==> src/rtl/uart_upstream_arbiter_if.sv <==
// Upstream arbitration bus: per-requester pending/payload lanes plus the
// single command channel toward the UART router.
interface uart_upstream_arbiter_if #(
    parameter int unsigned N_PORTS = 4
);
    logic [N_PORTS-1:0][15:0] port_pending_i;
    logic [N_PORTS-1:0][31:0] port_word_i;
    logic [N_PORTS-1:0]       port_valid_i;
    logic [N_PORTS-1:0]       port_ready_o;
    logic [31:0]              command_word_o;
    logic                     command_valid_o;
    logic                     command_ready_i;
    logic                     busy_o;
    logic [3:0]               grant_o;

    // Arbiter side
    modport slave (
        input  port_pending_i,
        input  port_word_i,
        input  port_valid_i,
        output port_ready_o,
        output command_word_o,
        output command_valid_o,
        input  command_ready_i,
        output busy_o,
        output grant_o
    );

    // Requester/router side
    modport master (
        output port_pending_i,
        output port_word_i,
        output port_valid_i,
        input  port_ready_o,
        input  command_word_o,
        input  command_valid_o,
        output command_ready_i,
        input  busy_o,
        input  grant_o
    );
endinterface

==> src/rtl/uart_upstream_arbiter.sv <==
// Round-robin burst scheduler for the UART upstream command channel.
// Each grant emits a {length, port} header, then passes exactly `length`
// words from the granted requester straight through to the router.
module uart_upstream_arbiter #(
    parameter int unsigned N_PORTS   = 4,
    parameter int unsigned MAX_BURST = 16
) (
    input logic                    clk,
    input logic                    reset,
    uart_upstream_arbiter_if.slave bus
);

    localparam int unsigned IDXW      = (N_PORTS > 1) ? $clog2(N_PORTS) : 1;
    localparam logic [15:0] MAX_LEN   = 16'(MAX_BURST);
    localparam logic [3:0]  LAST_PORT = 4'(N_PORTS - 1);

    typedef enum logic [1:0] {
        ST_IDLE,
        ST_HEADER,
        ST_BURST
    } state_t;

    state_t      r_state;
    logic [3:0]  r_grant;
    logic [3:0]  r_rr_ptr;
    logic [15:0] r_word_cnt;
    logic [15:0] r_burst_len;

    logic            w_found;
    logic [3:0]      w_sel;
    logic [4:0]      w_sum;
    logic [3:0]      w_cand;
    logic [15:0]     w_sel_pend;
    logic [15:0]     w_len;
    logic [IDXW-1:0] w_gidx;
    logic            w_xfer;
    logic [3:0]      w_next_ptr;

    // Pick the first eligible port scanning from the round-robin pointer
    always_comb begin
        w_found = 1'b0;
        w_sel   = '0;
        w_sum   = '0;
        w_cand  = '0;
        for (int unsigned i = 0; i < N_PORTS; i++) begin
            w_sum = {1'b0, r_rr_ptr} + 5'(i);
            if (w_sum >= 5'(N_PORTS)) begin
                w_sum = w_sum - 5'(N_PORTS);
            end
            w_cand = w_sum[3:0];
            if (!w_found && (bus.port_pending_i[w_cand[IDXW-1:0]] != '0)) begin
                w_found = 1'b1;
                w_sel   = w_cand;
            end
        end
    end

    assign w_sel_pend = bus.port_pending_i[w_sel[IDXW-1:0]];
    assign w_len      = (w_sel_pend > MAX_LEN) ? MAX_LEN : w_sel_pend;
    assign w_gidx     = r_grant[IDXW-1:0];
    assign w_xfer     = (r_state == ST_BURST) && bus.port_valid_i[w_gidx]
                        && bus.command_ready_i;
    assign w_next_ptr = (r_grant >= LAST_PORT) ? 4'd0 : r_grant + 4'd1;

    // Grant FSM: arbitrate in IDLE, hold header until accepted, count payload
    always_ff @(posedge clk or negedge reset) begin
        if (!reset) begin
            r_state     <= ST_IDLE;
            r_grant     <= '0;
            r_rr_ptr    <= '0;
            r_word_cnt  <= '0;
            r_burst_len <= '0;
        end else begin
            case (r_state)
                ST_IDLE: begin
                    if (w_found) begin
                        r_grant     <= w_sel;
                        r_burst_len <= w_len;
                        r_word_cnt  <= w_len;
                        r_state     <= ST_HEADER;
                    end
                end
                ST_HEADER: begin
                    if (bus.command_ready_i) begin
                        r_state <= ST_BURST;
                    end
                end
                ST_BURST: begin
                    if (w_xfer) begin
                        r_word_cnt <= r_word_cnt - 16'd1;
                        if (r_word_cnt == 16'd1) begin
                            r_state  <= ST_IDLE;
                            r_rr_ptr <= w_next_ptr;
                        end
                    end
                end
                default: r_state <= ST_IDLE;
            endcase
        end
    end

    // Header comes from registers; payload and ready pass through unbuffered
    always_comb begin
        bus.command_word_o  = '0;
        bus.command_valid_o = 1'b0;
        bus.port_ready_o    = '0;
        case (r_state)
            ST_HEADER: begin
                bus.command_valid_o = 1'b1;
                bus.command_word_o  = {r_burst_len, 12'd0, r_grant};
            end
            ST_BURST: begin
                bus.command_word_o         = bus.port_word_i[w_gidx];
                bus.command_valid_o        = bus.port_valid_i[w_gidx];
                bus.port_ready_o[w_gidx]   = bus.command_ready_i;
            end
            default: ;
        endcase
    end

    assign bus.busy_o  = (r_state != ST_IDLE);
    assign bus.grant_o = r_grant;

endmodule
==> src/flat_wrapper.sv <==
// flat-port wrapper written by rule: the top's interface ports become plain ports
module uart_upstream_arbiter_flat 
#(
    parameter int unsigned N_PORTS   = 4,
    parameter int unsigned MAX_BURST = 16
)
  (clk, reset, bus_port_pending_i, bus_port_word_i, bus_port_valid_i, bus_port_ready_o, bus_command_word_o, bus_command_valid_o, bus_command_ready_i, bus_busy_o, bus_grant_o);
  uart_upstream_arbiter_if #(.N_PORTS(N_PORTS)) bus_i ();
  input logic clk;
  input logic reset;
  input wire logic [$bits(bus_i.port_pending_i)-1:0] bus_port_pending_i;
  input wire logic [$bits(bus_i.port_word_i)-1:0] bus_port_word_i;
  input wire logic [$bits(bus_i.port_valid_i)-1:0] bus_port_valid_i;
  output wire logic [$bits(bus_i.port_ready_o)-1:0] bus_port_ready_o;
  output wire logic [$bits(bus_i.command_word_o)-1:0] bus_command_word_o;
  output wire logic [$bits(bus_i.command_valid_o)-1:0] bus_command_valid_o;
  input wire logic [$bits(bus_i.command_ready_i)-1:0] bus_command_ready_i;
  output wire logic [$bits(bus_i.busy_o)-1:0] bus_busy_o;
  output wire logic [$bits(bus_i.grant_o)-1:0] bus_grant_o;
  assign bus_i.port_pending_i = bus_port_pending_i;
  assign bus_i.port_word_i = bus_port_word_i;
  assign bus_i.port_valid_i = bus_port_valid_i;
  assign bus_port_ready_o = bus_i.port_ready_o;
  assign bus_command_word_o = bus_i.command_word_o;
  assign bus_command_valid_o = bus_i.command_valid_o;
  assign bus_i.command_ready_i = bus_command_ready_i;
  assign bus_busy_o = bus_i.busy_o;
  assign bus_grant_o = bus_i.grant_o;
  uart_upstream_arbiter #(.N_PORTS(N_PORTS), .MAX_BURST(MAX_BURST)) u_core (.clk(clk), .reset(reset), .bus(bus_i));
endmodule
==> config.mk <==
export PLATFORM = asap7
export DESIGN_NAME = uart_upstream_arbiter_flat
export DESIGN_NICKNAME = d
export VERILOG_FILES = /design/src/rtl/uart_upstream_arbiter_if.sv /design/src/rtl/uart_upstream_arbiter.sv /design/src/flat_wrapper.sv
export SDC_FILE = /design/constraint.sdc
export NUM_CORES = 1
export LEC_CHECK = 0
export BUFFER_PORTS_ARGS = -buffer_cell BUFx3_ASAP7_75t_R
export CAP_MARGIN = 20
export CORE_MARGIN = 0.75
export CORE_UTILIZATION = 43
export CORNER = TC
export CTS_CLUSTER_SIZE = 12
export DETAILED_ROUTE_END_ITERATION = 7
export PLACE_DENSITY = 0.81
export SLEW_MARGIN = 15
export SYNTH_ARGS = -nofsm -noshare
export SYNTH_HDL_FRONTEND = slang
export SYNTH_SLANG_ARGS = --single-unit
==> constraint.sdc <==
# times in ps, capacitances in fF
create_clock -name clk -period 390 [get_ports clk]
set_clock_uncertainty 5 [all_clocks]
set_input_delay 39 -clock clk [delete_from_list [all_inputs] [get_ports clk]]
set_output_delay 39 -clock clk [all_outputs]
set_load 0.5 [all_outputs]
## Word-level counts from Yosys, hierarchy flattened

Cells that the tools add are included.

| storage, ports and cells | value |
|---|---|
| flip-flop bits (word level) | 42 |
| bits in latches | 0 |
| memory bits (writable) | 0 |
| bits in read-only memories | 0 |
| input bits | 199 |
| output and inout port bits | 42 |
| logic and storage cells | 96 |
| memories | 0 |

| cells by class | value |
|---|---|
| add/sub/neg operators | 9 |
| multiply operators | 0 |
| div/mod/pow operators | 0 |
| $lt $le $gt $ge | 13 |
| equality and inequality tests | 7 |
| shift-type cells | 0 |
| multiplexer cells | 41 |
| bitwise gates (word level) | 1 |
| reductions and logical operators | 20 |

Operators with widths:

| cell | number |
|---|---|
| binary-select mux 16 bit (select 2 bit) | 5 |
| 2-to-1 mux 16 bit | 8 |
| binary-select mux 32 bit (select 2 bit) | 1 |
| case mux 32 bit (2 select lines) | 1 |
| nonzero test 16 bit | 4 |
| 2-to-1 mux 4 bit | 10 |
| 2-to-1 mux 32 bit | 1 |
| case mux 16 bit (2 select lines) | 1 |
| less-than comparator 2 x 3 -> 1 bit, second input constant | 6 |
| equality test 16 x 1 -> 1 bit, second input constant | 1 |
| > comparator 16 x 5 -> 1 bit, second input constant | 1 |
| subtractor 16 x 1 -> 16 bit, second input constant | 1 |
| subtractor 4 x 3 -> 4 bit, second input constant | 4 |
| greater-or-equal comparator 5 x 3 -> 1 bit, second input constant | 3 |
| adder 4 x 2 -> 5 bit, second input constant | 2 |
| 2-to-1 mux 2 bit | 4 |
| logical AND 1 bit | 6 |
| 2-to-1 mux 1 bit | 6 |
| case mux 2 bit (3 select lines) | 1 |
| AND reduction 3 bit | 2 |
| adder 4 x 1 -> 5 bit, second input constant | 1 |
| adder 4 x 1 -> 4 bit, second input constant | 1 |
| AND 4 bit | 1 |
| greater-or-equal comparator 4 x 2 -> 1 bit, second input constant | 1 |
| other kinds (14) | 19 |

## Longest topological paths before layout

Gate-level depths: netlist (run 1).

| depth | value |
|---|---|
| depth in word-level cells | 21 |
| mapped depth | 12 |
| mapped depth without buffers | 10 |

## Worst setup path before layout (run 1)

Ideal clock, no wire load.

| timing path | value |
|---|---|
| kind | register to register |
| from | register u_core.r_rr_ptr[0] |
| to | register u_core.r_burst_len[0] |
| library setup time | 26.7 ps |
| arrival time | 420.7 ps |
| required time | 358.3 ps |
| path slack | -62.4 ps |
| cell stages (with the launch flop) | 12 |
| path buffers | 1 |
| period minus slack after synthesis | 452.4 ps |
| cells stage by stage | DFFASRHQNx1 -> INVx1 -> BUFx2 -> OR4x1 -> AND4x1 -> NOR2x2 -> OA211x2 -> OR3x1 -> OA211x2 -> AO221x1 -> OR3x1 -> OAI21x1 |

| on the way | value |
|---|---|
| cells in the longest elaborated chain, start to end | 19 |
| elaborated cells between the ends (all ways) | 46 |
| those cells by class | add/sub (7); order compare (5); mux (23); reduce/logical (11) |

Ends and longest elaborated chain:

| element | RTL line | text |
|---|---|---|
| from (decl) | uart_upstream_arbiter.sv:25 | `logic [3:0] r_rr_ptr;` |
| from (signal assigned) | uart_upstream_arbiter.sv:93 | `r_rr_ptr <= w_next_ptr;` |
| parallel branches: the longest is 19 deep, another holds adder 4 x 1 -> 5 bit | n/a |  |
| to (signal assigned) | uart_upstream_arbiter.sv:78 | `r_burst_len <= w_len;` |
| to (decl) | uart_upstream_arbiter.sv:27 | `logic [15:0] r_burst_len;` |

Parallel ways; which one is timed is not known. The select of a mux whose other input is x is not followed.
A chain may end at the register's enable or synchronous reset.

## Worst setup path in the final report (run 1)

| timing path | value |
|---|---|
| from | register u_core.r_rr_ptr[0] |
| to | register u_core.r_word_cnt[2] |

| on the way | value |
|---|---|
| cells in the longest elaborated chain, start to end | 21 |
| elaborated cells between the ends (all ways) | 49 |
| those cells by class | add/sub (7); order compare (5); eq/ne (1); mux (25); reduce/logical (11) |

Ends and longest elaborated chain:

| element | RTL line | text |
|---|---|---|
| parallel branches: the longest is 21 deep, another holds adder 4 x 1 -> 5 bit | n/a |  |
| to (signal assigned) | uart_upstream_arbiter.sv:79 | `r_word_cnt <= w_len;` |
| to (signal assigned) | uart_upstream_arbiter.sv:90 | `r_word_cnt <= r_word_cnt - 16'd1;` |
| to (decl) | uart_upstream_arbiter.sv:26 | `logic [15:0] r_word_cnt;` |

Parallel ways; which one is timed is not known. The select of a mux whose other input is x is not followed.

==> results of run 1 <==
critical path, delay by kind of cell (launching register included):
| family | cells | cell delay, ps |
|---|---|---|
| flops | 1 | 74 |
| compound gates | 6 | 174 |
| buf+inv | 3 | 67 |
| simple gates | 3 | 115 |
kinds of logic after synthesis:
| logic type | Yosys count | share of synthesized area (%) |
|---|---|---|
| AND/OR/NAND/NOR | 243 | 39.4 |
| AO/OA/AOI/OAI | 168 | 32.3 |
| buffers and inverters | 64 | 7.13 |
| flip-flops | 28 | 18.7 |
| XOR/XNOR | 8 | 2.27 |
| other | 2 | 0.155 |
timing repair:
action                                 in CTS  in global routing
setup endpoints to repair                  26                 27
endpoints found under the hold margin      29                  0
resized for setup                          13                  4
setup buffers                               5                  1
pin swaps                                  10                  3
hold buffers                                4                  0
cells in the mapped netlist:
| cell | instances |
|---|---|
| AND2x2 | 75 |
| AO21x1 | 72 |
| OA211x2 | 45 |
| BUFx2 | 39 |
| OR4x1 | 35 |
| OR2x2 | 33 |
| DFFASRHQNx1 | 28 |
| OR3x1 | 25 |
| INVx1 | 24 |
| NAND2x1 | 24 |
| AND4x1 | 17 |
| AND3x1 | 15 |
| OAI21x1 | 15 |
| OA21x2 | 14 |
| NOR2x1 | 12 |
| AOI21x1 | 5 |
| XNOR2x2 | 5 |
| AO221x1 | 4 |
| AOI221x1 | 4 |
| OR5x1 | 4 |
| XOR2x2 | 3 |
| AO211x2 | 2 |
| NOR2x2 | 2 |
| AO22x1 | 1 |
| AO22x2 | 1 |
| AO31x2 | 1 |
| AO32x1 | 1 |
| AOI211x1 | 1 |
| AOI22x1 | 1 |
| BUFx6f | 1 |
| NOR3x1 | 1 |
| OAI22x1 | 1 |
| TIEHIx1 | 1 |
| TIELOx1 | 1 |
layer usage:
layer | GRT usage, % | routed length, µm | vias to the layer above
M3 | 28.0 | 906 | 628
M5 | 3.57 | 89 | 0
M7 | 0 | 0 | -
M6 | 0 | 0 | 0
M2 | 28.6 | 622 | 3302
M1 | - | - | 2455
M4 | 4.24 | 264 | 128
through the flow:
stage	utilization [%]	hold WS, ps	worst slack, ps
floorplan	-	12.8	-49.6
global placement	65.4	47.1	-43.1
detailed placement	65.4	48.2	-51.9
CTS	66.7	2.92	-45.0
global route	66.8	3.44	-56.2
finish	66.8	1.57	-50.4
state kept, by name (all words and copies together) (netlist names):
register,count
u_core.r_burst_len,5
u_core.r_word_cnt,16
u_core.r_rr_ptr,2
u_core.bus.grant_o,3
u_core.r_state,2
worst paths after layout:
path	from	endpoint	slack [ps]	depth (start not counted)
worst max register to register	u_core.r_rr_ptr[0]	u_core.r_word_cnt[2]	-50	12
worst max-delay path	u_core.r_rr_ptr[0]	u_core.r_word_cnt[2]	-50	12
worst min-delay path	reset	u_core.r_burst_len[2]	2	3
worst min register to register	u_core.bus.grant_o[2]	u_core.bus.grant_o[2]	61	1
max in group asynchronous	reset	u_core.r_burst_len[4]	308	4
min in group clk	bus_command_ready_i	u_core.r_state[0]	7	3
area by class of cell:
class / count / area (µm²) / area share [%]
multi-input cells: 419 / 42.4 / 48.8
repair buffers: 317 / 28.6 / 33.0
flip-flops and latches: 28 / 10.6 / 12.2
well taps: 84 / 2.45 / 2.82
tie cells: 29 / 1.27 / 1.46
inverters: 24 / 1.08 / 1.24
clock buffers: 3 / 0.306 / 0.353
clock inverters: 1 / 0.0729 / 0.0840
cells in the final DEF (no fill, tap or decap), types with 2 or more instances in the layout:
cell / count
BUFx3: 297
AND2x2: 72
AO21x1: 72
OA211x2: 45
OR4x1: 35
OR2x2: 33
DFFASRHQNx1: 28
TIEHIx1: 28
OR3x1: 25
INVx1: 22
NAND2x1: 22
BUFx6f: 16
OAI21x1: 15
OA21x2: 14
AND3x1: 13
NOR2x1: 12
AND4x1: 11
AND4x2: 6
AOI21x1: 5
XNOR2x2: 5
OR5x1: 4
AOI221x1: 4
AO221x1: 4
BUFx2: 4
XOR2x2: 3
AND2x4: 3
BUFx4: 3
INVx2: 2
NAND2x2: 2
NOR2x2: 2
AO211x2: 2
power groups by stage:
stage	sequential [µW]	clock, µW	combinational, µW
after floorplan	146	0	614
after global placement	150	0	827
after detailed placement	151	0	835
after CTS	150	42.3	859
after global routing	153	44.1	901
final	150	42.8	869
==> results_dict.tcl, run 1 <==
set metrics [dict create \
    netlist.area_leader.share_pct 18.7 \
    synthTopCellsByArea "DFFASRHQNx1 (19%), AND2x2 (12%), AO21x1 (11%)" \
    power.share.clock_pct 4.0 \
    worstPathRequired_ps 441 \
    routed_via_density 7.20 \
    nets 1021 \
    p_per_area_nw_per_um2 12200 \
    criticalPathCategory "reg2reg" \
    p_sw_share_pct 41.0 \
    combPwrFrac_pct 81.8 \
    clock-sinks 28 \
    die_y_um 13.0 \
    firstDrtPassIters 4 \
    sequentialPowerShare_pct 14.1 \
    layout-drive-gt1-share_pct 62.6 \
    wl_mm 1.88 \
    clk_pin_slew_worst_paths_ps 32 \
    endpoint_kind "flip-flop" \
    path_cells "BUFx6f, BUFx6f, OR5x1, AOI221x1, AO211x2, AND4x2, OR2x2, AO221x1, BUFx3, AOI221x1, OA211x2, OA211x2" \
    syn-cell-area_um2 56.6 \
    hold_viol_final 0 \
    post-route-period-util_pct 113 \
    tightestPinTransition_ps 100 \
    max_freq_mhz 2270 \
    status "finished, violations left" \
    final.setup.tns_ps -963 \
    pin_count 241 \
    overflow 0 \
    failed_checks "setup timing" \
    numCtsBuffers 3 \
    rsz0062_at_grt "true" \
    vdd_drop_max_mv 3.98 \
    dp.cells 891 \
    ys_seq_elements 28 \
    initial_core_util_pct 43.6 \
    p_sw_uw 436 \
    diodes 0 \
    syn_inst 513 \
    setup_viol 23 \
    power_uw 1060 \
    grt_max_degree 60 \
    hp-class "in2async" \
    vias 6513 \
    final_max_slew_viol_count 0 \
    route.detailed.drc 0 \
    fin_cells 905 \
    max-cap-violations 0 \
    dp_hpwl_mm 1.55 \
    ant_nets 0 \
    wl_per_cell_um 2.08 \
    cts_tree "built" \
    worst_setup_path_start_kind "flip-flop" \
    clock_latency_ps 57 \
    cts_root_buf "BUFx4" \
    worstPathArrival_ps 491 \
    max_stage_delay_ps 74 \
    synth_top_area_cell "DFFASRHQNx1" \
    drt_iter0_drc 144 \
    h-tree-depth 1 \
    grt_pass1_wl_mm 2.92 \
    finalWorstPathRequiredPeriod_ps 440 \
    cp_max_fo 6 \
    grt_util_all_layers_pct 13.3 \
    grt_pass1_vias 6058 \
    relSlewSlack_pct 68.7 \
    core.rowCount 42 \
    synth-seq-area-share_pct 18.7 \
    synthToLayoutAreaGrowth_pct 53.3 \
    synthDistinctLibCells 34 \
    internal_power_uw 626 \
    die_width_um 13.0 \
    worst_slack_ps -50.4 \
    synth_warnings 1 \
    placed_area_um2 84.9 \
    dieArea_um2 168 \
    portBuffers 239 \
    power_leakage_uw 0.0909 \
    coreArea_um2 130 \
    fin_area_um2 86.8 \
    layout.filler_cells 704 \
    synth.avg_cell_area_um2 0.110 \
    routabilityCongestion 0.621 \
    crit_slowest_cell "DFFASRHQNx1" \
    clk_path_buf_depth 2 \
]
(Power assumes the default switching activity.)
==> inputs of run 2 (changes only) <==
--- a/config.mk
+++ b/config.mk
@@ -8,11 +8,12 @@
 export BUFFER_PORTS_ARGS = -buffer_cell BUFx3_ASAP7_75t_R
 export CAP_MARGIN = 20
 export CORE_MARGIN = 0.75
-export CORE_UTILIZATION = 43
+export CORE_UTILIZATION = 48
 export CORNER = TC
 export CTS_CLUSTER_SIZE = 12
 export DETAILED_ROUTE_END_ITERATION = 7
-export PLACE_DENSITY = 0.81
+export PLACE_DENSITY = 0.85
+export RECOVER_POWER = 50
 export SLEW_MARGIN = 15
 export SYNTH_ARGS = -nofsm -noshare
 export SYNTH_HDL_FRONTEND = slang
==> constraint.sdc (replaced) <==
# times in ps, capacitances in fF
create_clock -name clk -period 435 [get_ports clk]
set_clock_uncertainty 5 [all_clocks]
set_input_delay 43.5 -clock clk [delete_from_list [all_inputs] [get_ports clk]]
set_output_delay 43.5 -clock clk [all_outputs]
set_load 0.5 [all_outputs]
==> results_dict.tcl, run 2 (synthesis results as in run 1) <==
set metrics [dict create \
    status "finished clean" \
    clk_path_buf_depth 2 \
    max-cap-violations 0 \
    die_width_um 12.4 \
    pre_cts_ws_ps -3.95 \
    regMostFlops "u_core.r_word_cnt" \
    cts_root_buf "BUFx4" \
    layout-drive-gt1-share_pct 60.9 \
    relSlewSlack_pct 52.1 \
    layout.filler_cells 656 \
    h-tree-depth 1 \
    die_y_um 12.4 \
    internal_power_uw 518 \
    clock-sinks 28 \
    hold_viol_final 0 \
    worstPathBufferInverterCount 2 \
    worstPathArrival_ps 468 \
    largest_register_ffs 16 \
    clk_pin_slew_worst_paths_ps 30 \
    max_freq_mhz 2310 \
    p_sw_share_pct 42.0 \
    power_uw 893 \
    grt_max_degree 46 \
    tightestPinTransition_ps 153 \
    worstPathRequired_ps 470 \
    combPwrFrac_pct 80.9 \
    setup_viol 0 \
    rsz0062_at_grt "true" \
    path_cells "BUFx3, BUFx3, OR4x1, AND4x2, NOR2x2, OA211x2, OR3x1, OA211x2, AO221x1, OR3x1, OAI21x1" \
    wl_per_cell_um 2.07 \
    wl_mm 1.79 \
    clock_latency_ps 56 \
    routed_via_density 7.15 \
    vdd_drop_max_mv 6.49 \
    cp-startpoint "u_core.r_rr_ptr[0]" \
    diodes 0 \
    firstDrtPassIters 3 \
    pin_count 241 \
    drt_iter0_drc 149 \
    power_leakage_uw 0.0835 \
    overflow 0 \
    grt_util_all_layers_pct 13.8 \
    worst_slack_ps 1.98 \
    r2r_start "u_core.r_rr_ptr[0]" \
    nets 987 \
    initial_core_util_pct 48.3 \
    sequentialPowerShare_pct 15.0 \
    cp_top_family "simple AND/OR/NAND/NOR gates" \
    multi_input_area_um2 42.0 \
    ant_nets 0 \
    routabilityCongestion 0.605 \
    synthToLayoutAreaGrowth_pct 45.8 \
    coreArea_um2 117 \
    rrSetupSlack_ps 2 \
    endpoint_kind "flip-flop" \
    dp_hpwl_mm 1.49 \
    criticalPathCategory "reg2reg" \
    core.rowCount 40 \
    worst_setup_path_start_kind "flip-flop" \
    register_area_um2 10.6 \
    final_max_slew_viol_count 0 \
    vias 6201 \
    route.detailed.drc 0 \
    final_common_cell "BUFx3" \
    dieArea_um2 153 \
    finalWorstPathRequiredPeriod_ps 433 \
    max_stage_delay_ps 66 \
    numCtsBuffers 3 \
    final_cell_mix "BUFx3 (268), AND2x2 (75), AO21x1 (72)" \
    p_sw_uw 375 \
    grt_pass1_vias 5813 \
    cp_max_fo 6 \
    portBuffers 239 \
    hp-class "in2async" \
    grt_pass1_wl_mm 2.77 \
    crit_slowest_cell "DFFASRHQNx1" \
    post-route-period-util_pct 99.5 \
    utilization_pct 70.4 \
    p_per_area_nw_per_um2 10800 \
    cts_tree "built" \
    power.share.clock_pct 4.1 \
]
run 2: cell types whose count changed in the layout (fill, tap and decap cells not counted), moves of 2 or more:
cell,delta
BUFx2,+7
AND3x1,+2
AND2x4,-3
AND2x2,+3
BUFx6f,-12
BUFx3,-29
run 2: cell type report:
cell class              count  area share (%)
repair buffers            283            30.1
inverters                  24            1.32
clock inverters             1          0.0883
flip-flops and latches     28            12.9
multi-input cells         419            50.9
tie cells                  29            1.54
well taps                  80            2.83
clock buffers               3           0.371
run 2: timing repair:
| action | 4_1_cts | 5_1_grt |
|---|---|---|
| pin swaps | 7 | 8 |
| setup buffers | 5 | 2 |
| endpoints found under the setup margin | 4 | 10 |
| gates resized for setup | 2 | 7 |
| cloned | 1 | 0 |
| hold buffers | 2 | 0 |
| endpoints found under the hold margin | 29 | 0 |
run 2: final timing paths:
path / depth (start not counted) / to
max in group asynchronous: 2 / u_core.r_rr_ptr[1]
worst max-delay path: 11 / u_core.r_burst_len[0]
worst min register to register: 1 / u_core.bus.grant_o[2]
min in group clk: 3 / u_core.r_state[0]
worst max register to register: 11 / u_core.r_burst_len[0]
worst min-delay path: 2 / u_core.r_word_cnt[15]
run 2: power groups by stage:
stage	clock network [µW]	registers [µW]	logic, µW
global route	39.6	135	752
finish	36.8	134	722
global placement	0	136	700
CTS	37.1	135	714
detailed placement	0	137	708
floorplan	0	130	543
run 2: routing by layer:
| layer | wire (µm) | global-route usage (%) |
|---|---|---|
| M5 | 96 | 4.50 |
| M7 | 0 | 0 |
| M2 | 585 | 30.4 |
| M4 | 266 | 4.29 |
| M6 | 0 | 0 |
| M3 | 843 | 28.2 |
run 2: stage by stage:
stage / cell area, µm² / hold WS (ps) / TNS (ps) / std cells
after floorplan: 57.9 / 17.3 / -14.9 / 540
final: 82.6 / 9.99 / 0 / 867
after CTS: 82.3 / 2.15 / 0 / 865
after global placement: 81.3 / 50.8 / 0 / 853
after detailed placement: 81.3 / 51.4 / -6.96 / 853
after global routing: 82.6 / 10.7 / -41.5 / 867
==> inputs of run 3 (changes only) <==
--- a/config.mk
+++ b/config.mk
@@ -7,7 +7,8 @@
 export LEC_CHECK = 0
 export BUFFER_PORTS_ARGS = -buffer_cell BUFx3_ASAP7_75t_R
 export CAP_MARGIN = 20
-export CORE_MARGIN = 0.75
+export CORE_ASPECT_RATIO = 1.5
+export CORE_MARGIN = 1.5
 export CORE_UTILIZATION = 48
 export CORNER = TC
 export CTS_CLUSTER_SIZE = 12
==> results_dict.tcl, run 3 (synthesis results as in run 1) <==
set metrics [dict create \
    h-tree-depth 1 \
    drt_iter0_drc 159 \
    dp_hpwl_mm 1.73 \
    final_max_slew_viol_count 0 \
    firstDrtPassIters 4 \
    utilization_pct 73.2 \
    clk_path_buf_depth 2 \
    dieArea_um2 193 \
    worst_setup_path_start_kind "flip-flop" \
    worstPathBufferInverterCount 2 \
    routed_via_density 7.01 \
    diodes 0 \
    fin_area_um2 83.5 \
    status "finished, violations left" \
    grt_util_all_layers_pct 12.4 \
    hp-class "in2async" \
    die_width_um 11.9 \
    use_m2_pct 23.9 \
    clock-sinks 28 \
    rsz0062_at_grt "true" \
    pin_count 241 \
    p_per_area_nw_per_um2 10800 \
    layout.filler_cells 635 \
    tightestPinTransition_ps 163 \
    relSlewSlack_pct 48.9 \
    post-route-period-util_pct 100 \
    max_freq_mhz 2290 \
    failed_checks "setup timing" \
    coreArea_um2 114 \
    worstPathRequired_ps 469 \
    power_leakage_uw 0.0847 \
    routed-wl-m3_mm 1.02 \
    vdd_drop_max_mv 3.39 \
    synthToLayoutAreaGrowth_pct 47.5 \
    placed_area_um2 81.9 \
    final_common_cell "BUFx3" \
    cp_top_family "compound AO/OA/AOI/OAI gates" \
    hold_viol_final 0 \
    overflow 0 \
    wl_mm 2.07 \
    route.detailed.drc 0 \
    largest_register_ffs 16 \
    vias 6221 \
    initial_core_util_pct 49.6 \
    endpoint_kind "flip-flop" \
    wl_per_cell_um 2.33 \
    power_uw 899 \
    grt_pass1_wl_mm 3.07 \
    layout-drive-gt1-share_pct 60.7 \
    whs_ps 10.4 \
    path_cells "BUFx6f, BUFx12f, OR4x1, AOI22x1, AO211x2, AND4x2, NOR2x2, OA211x2, AO221x1, OR3x1, OAI21x1" \
    final_cell_mix "BUFx3 (271), AND2x2 (75), AO21x1 (72)" \
    clk_pin_slew_worst_paths_ps 32 \
    cts_root_buf "BUFx4" \
    ant_nets 0 \
    m3_usage_pct 26.5 \
    grt_busiest_layer "M3" \
    crit_slowest_cell "DFFASRHQNx1" \
    wirelength_m2_um 648 \
    die_y_um 16.3 \
    max-cap-violations 0 \
    core.rowCount 48 \
    criticalPathCategory "reg2reg" \
    route.m4.wl_um 280 \
    max_stage_delay_ps 71 \
    grt_pass1_vias 5929 \
    clock_latency_ps 57 \
    cp_max_fo 6 \
    setup_viol 4 \
    finalWorstPathRequiredPeriod_ps 437 \
    cts_tree "built" \
    portBuffers 239 \
    regMostFlops "u_core.r_word_cnt" \
    nets 992 \
    worst_slack_ps -2.12 \
    routabilityCongestion 0.546 \
    numCtsBuffers 3 \
    worstPathArrival_ps 471 \
    final.setup.tns_ps -4.78 \
    gr-usage-m4_pct 4.84 \
    grt_max_degree 47 \
]
==> run 3: cell count changes in the layout (fill, tap and decap cells not counted), sizes merged <==
| cell | delta |
|---|---|
| BUF | +5 |
==> run 3: where the power goes <==
part / total [µW] / internal, µW / switching (µW)
logic: 722 / 402 / 320
clock network: 37.0 / 13.6 / 23.4
registers: 140 / 103 / 36.7
==> run 3: path summary, 6_finish.rpt <==
kind	startpoint	slack [ps]	depth (start not counted)	to
max	u_core.r_rr_ptr[0]	-2	11	u_core.r_word_cnt[0]
min	reset	10	2	u_core.r_word_cnt[6]
max reg2reg	u_core.r_rr_ptr[0]	-2	11	u_core.r_word_cnt[0]
min reg2reg	u_core.bus.grant_o[2]	66	1	u_core.bus.grant_o[2]
max in group asynchronous	reset	382	2	u_core.r_word_cnt[12]
min in group clk	bus_command_ready_i	15	3	u_core.r_state[0]
==> run 3: area by class of cell <==
cell class,instances,area [µm²],area share (%)
well taps,96,2.80,3.35
multi-input cells,419,42.0,50.3
inverters,24,1.08,1.29
clock buffers,3,0.306,0.367
clock inverters,1,0.0729,0.0873
flip-flops and latches,28,10.6,12.7
repair buffers,288,25.4,30.4
tie cells,29,1.27,1.52
==> run 3: repair_timing <==
action / 4_1_cts / 5_1_grt
setup buffers: 5 / 8
setup endpoints to repair: 6 / 9
hold buffers: 2 / 0
pin swaps: 8 / 10
resized for setup: 3 / 2
hold endpoints to repair: 29 / 0
==> run 3: routing by layer <==
layer  vias up  part of all wire (%)
M7           -                     0
M6           0                     0
M5           0                   6.2
M4         127                    14
M3         548                    49
M2        3149                    31
M1        2397                     -
==> run 3: metrics by stage <==
step / setup slack, ps / cells
2_1_floorplan: -7.47 / 540
3_5_place_dp: -9.34 / 870
4_1_cts: 0.360 / 880
6_report: -2.12 / 888
5_1_grt: -11.4 / 888
3_3_place_gp: -1.47 / 870
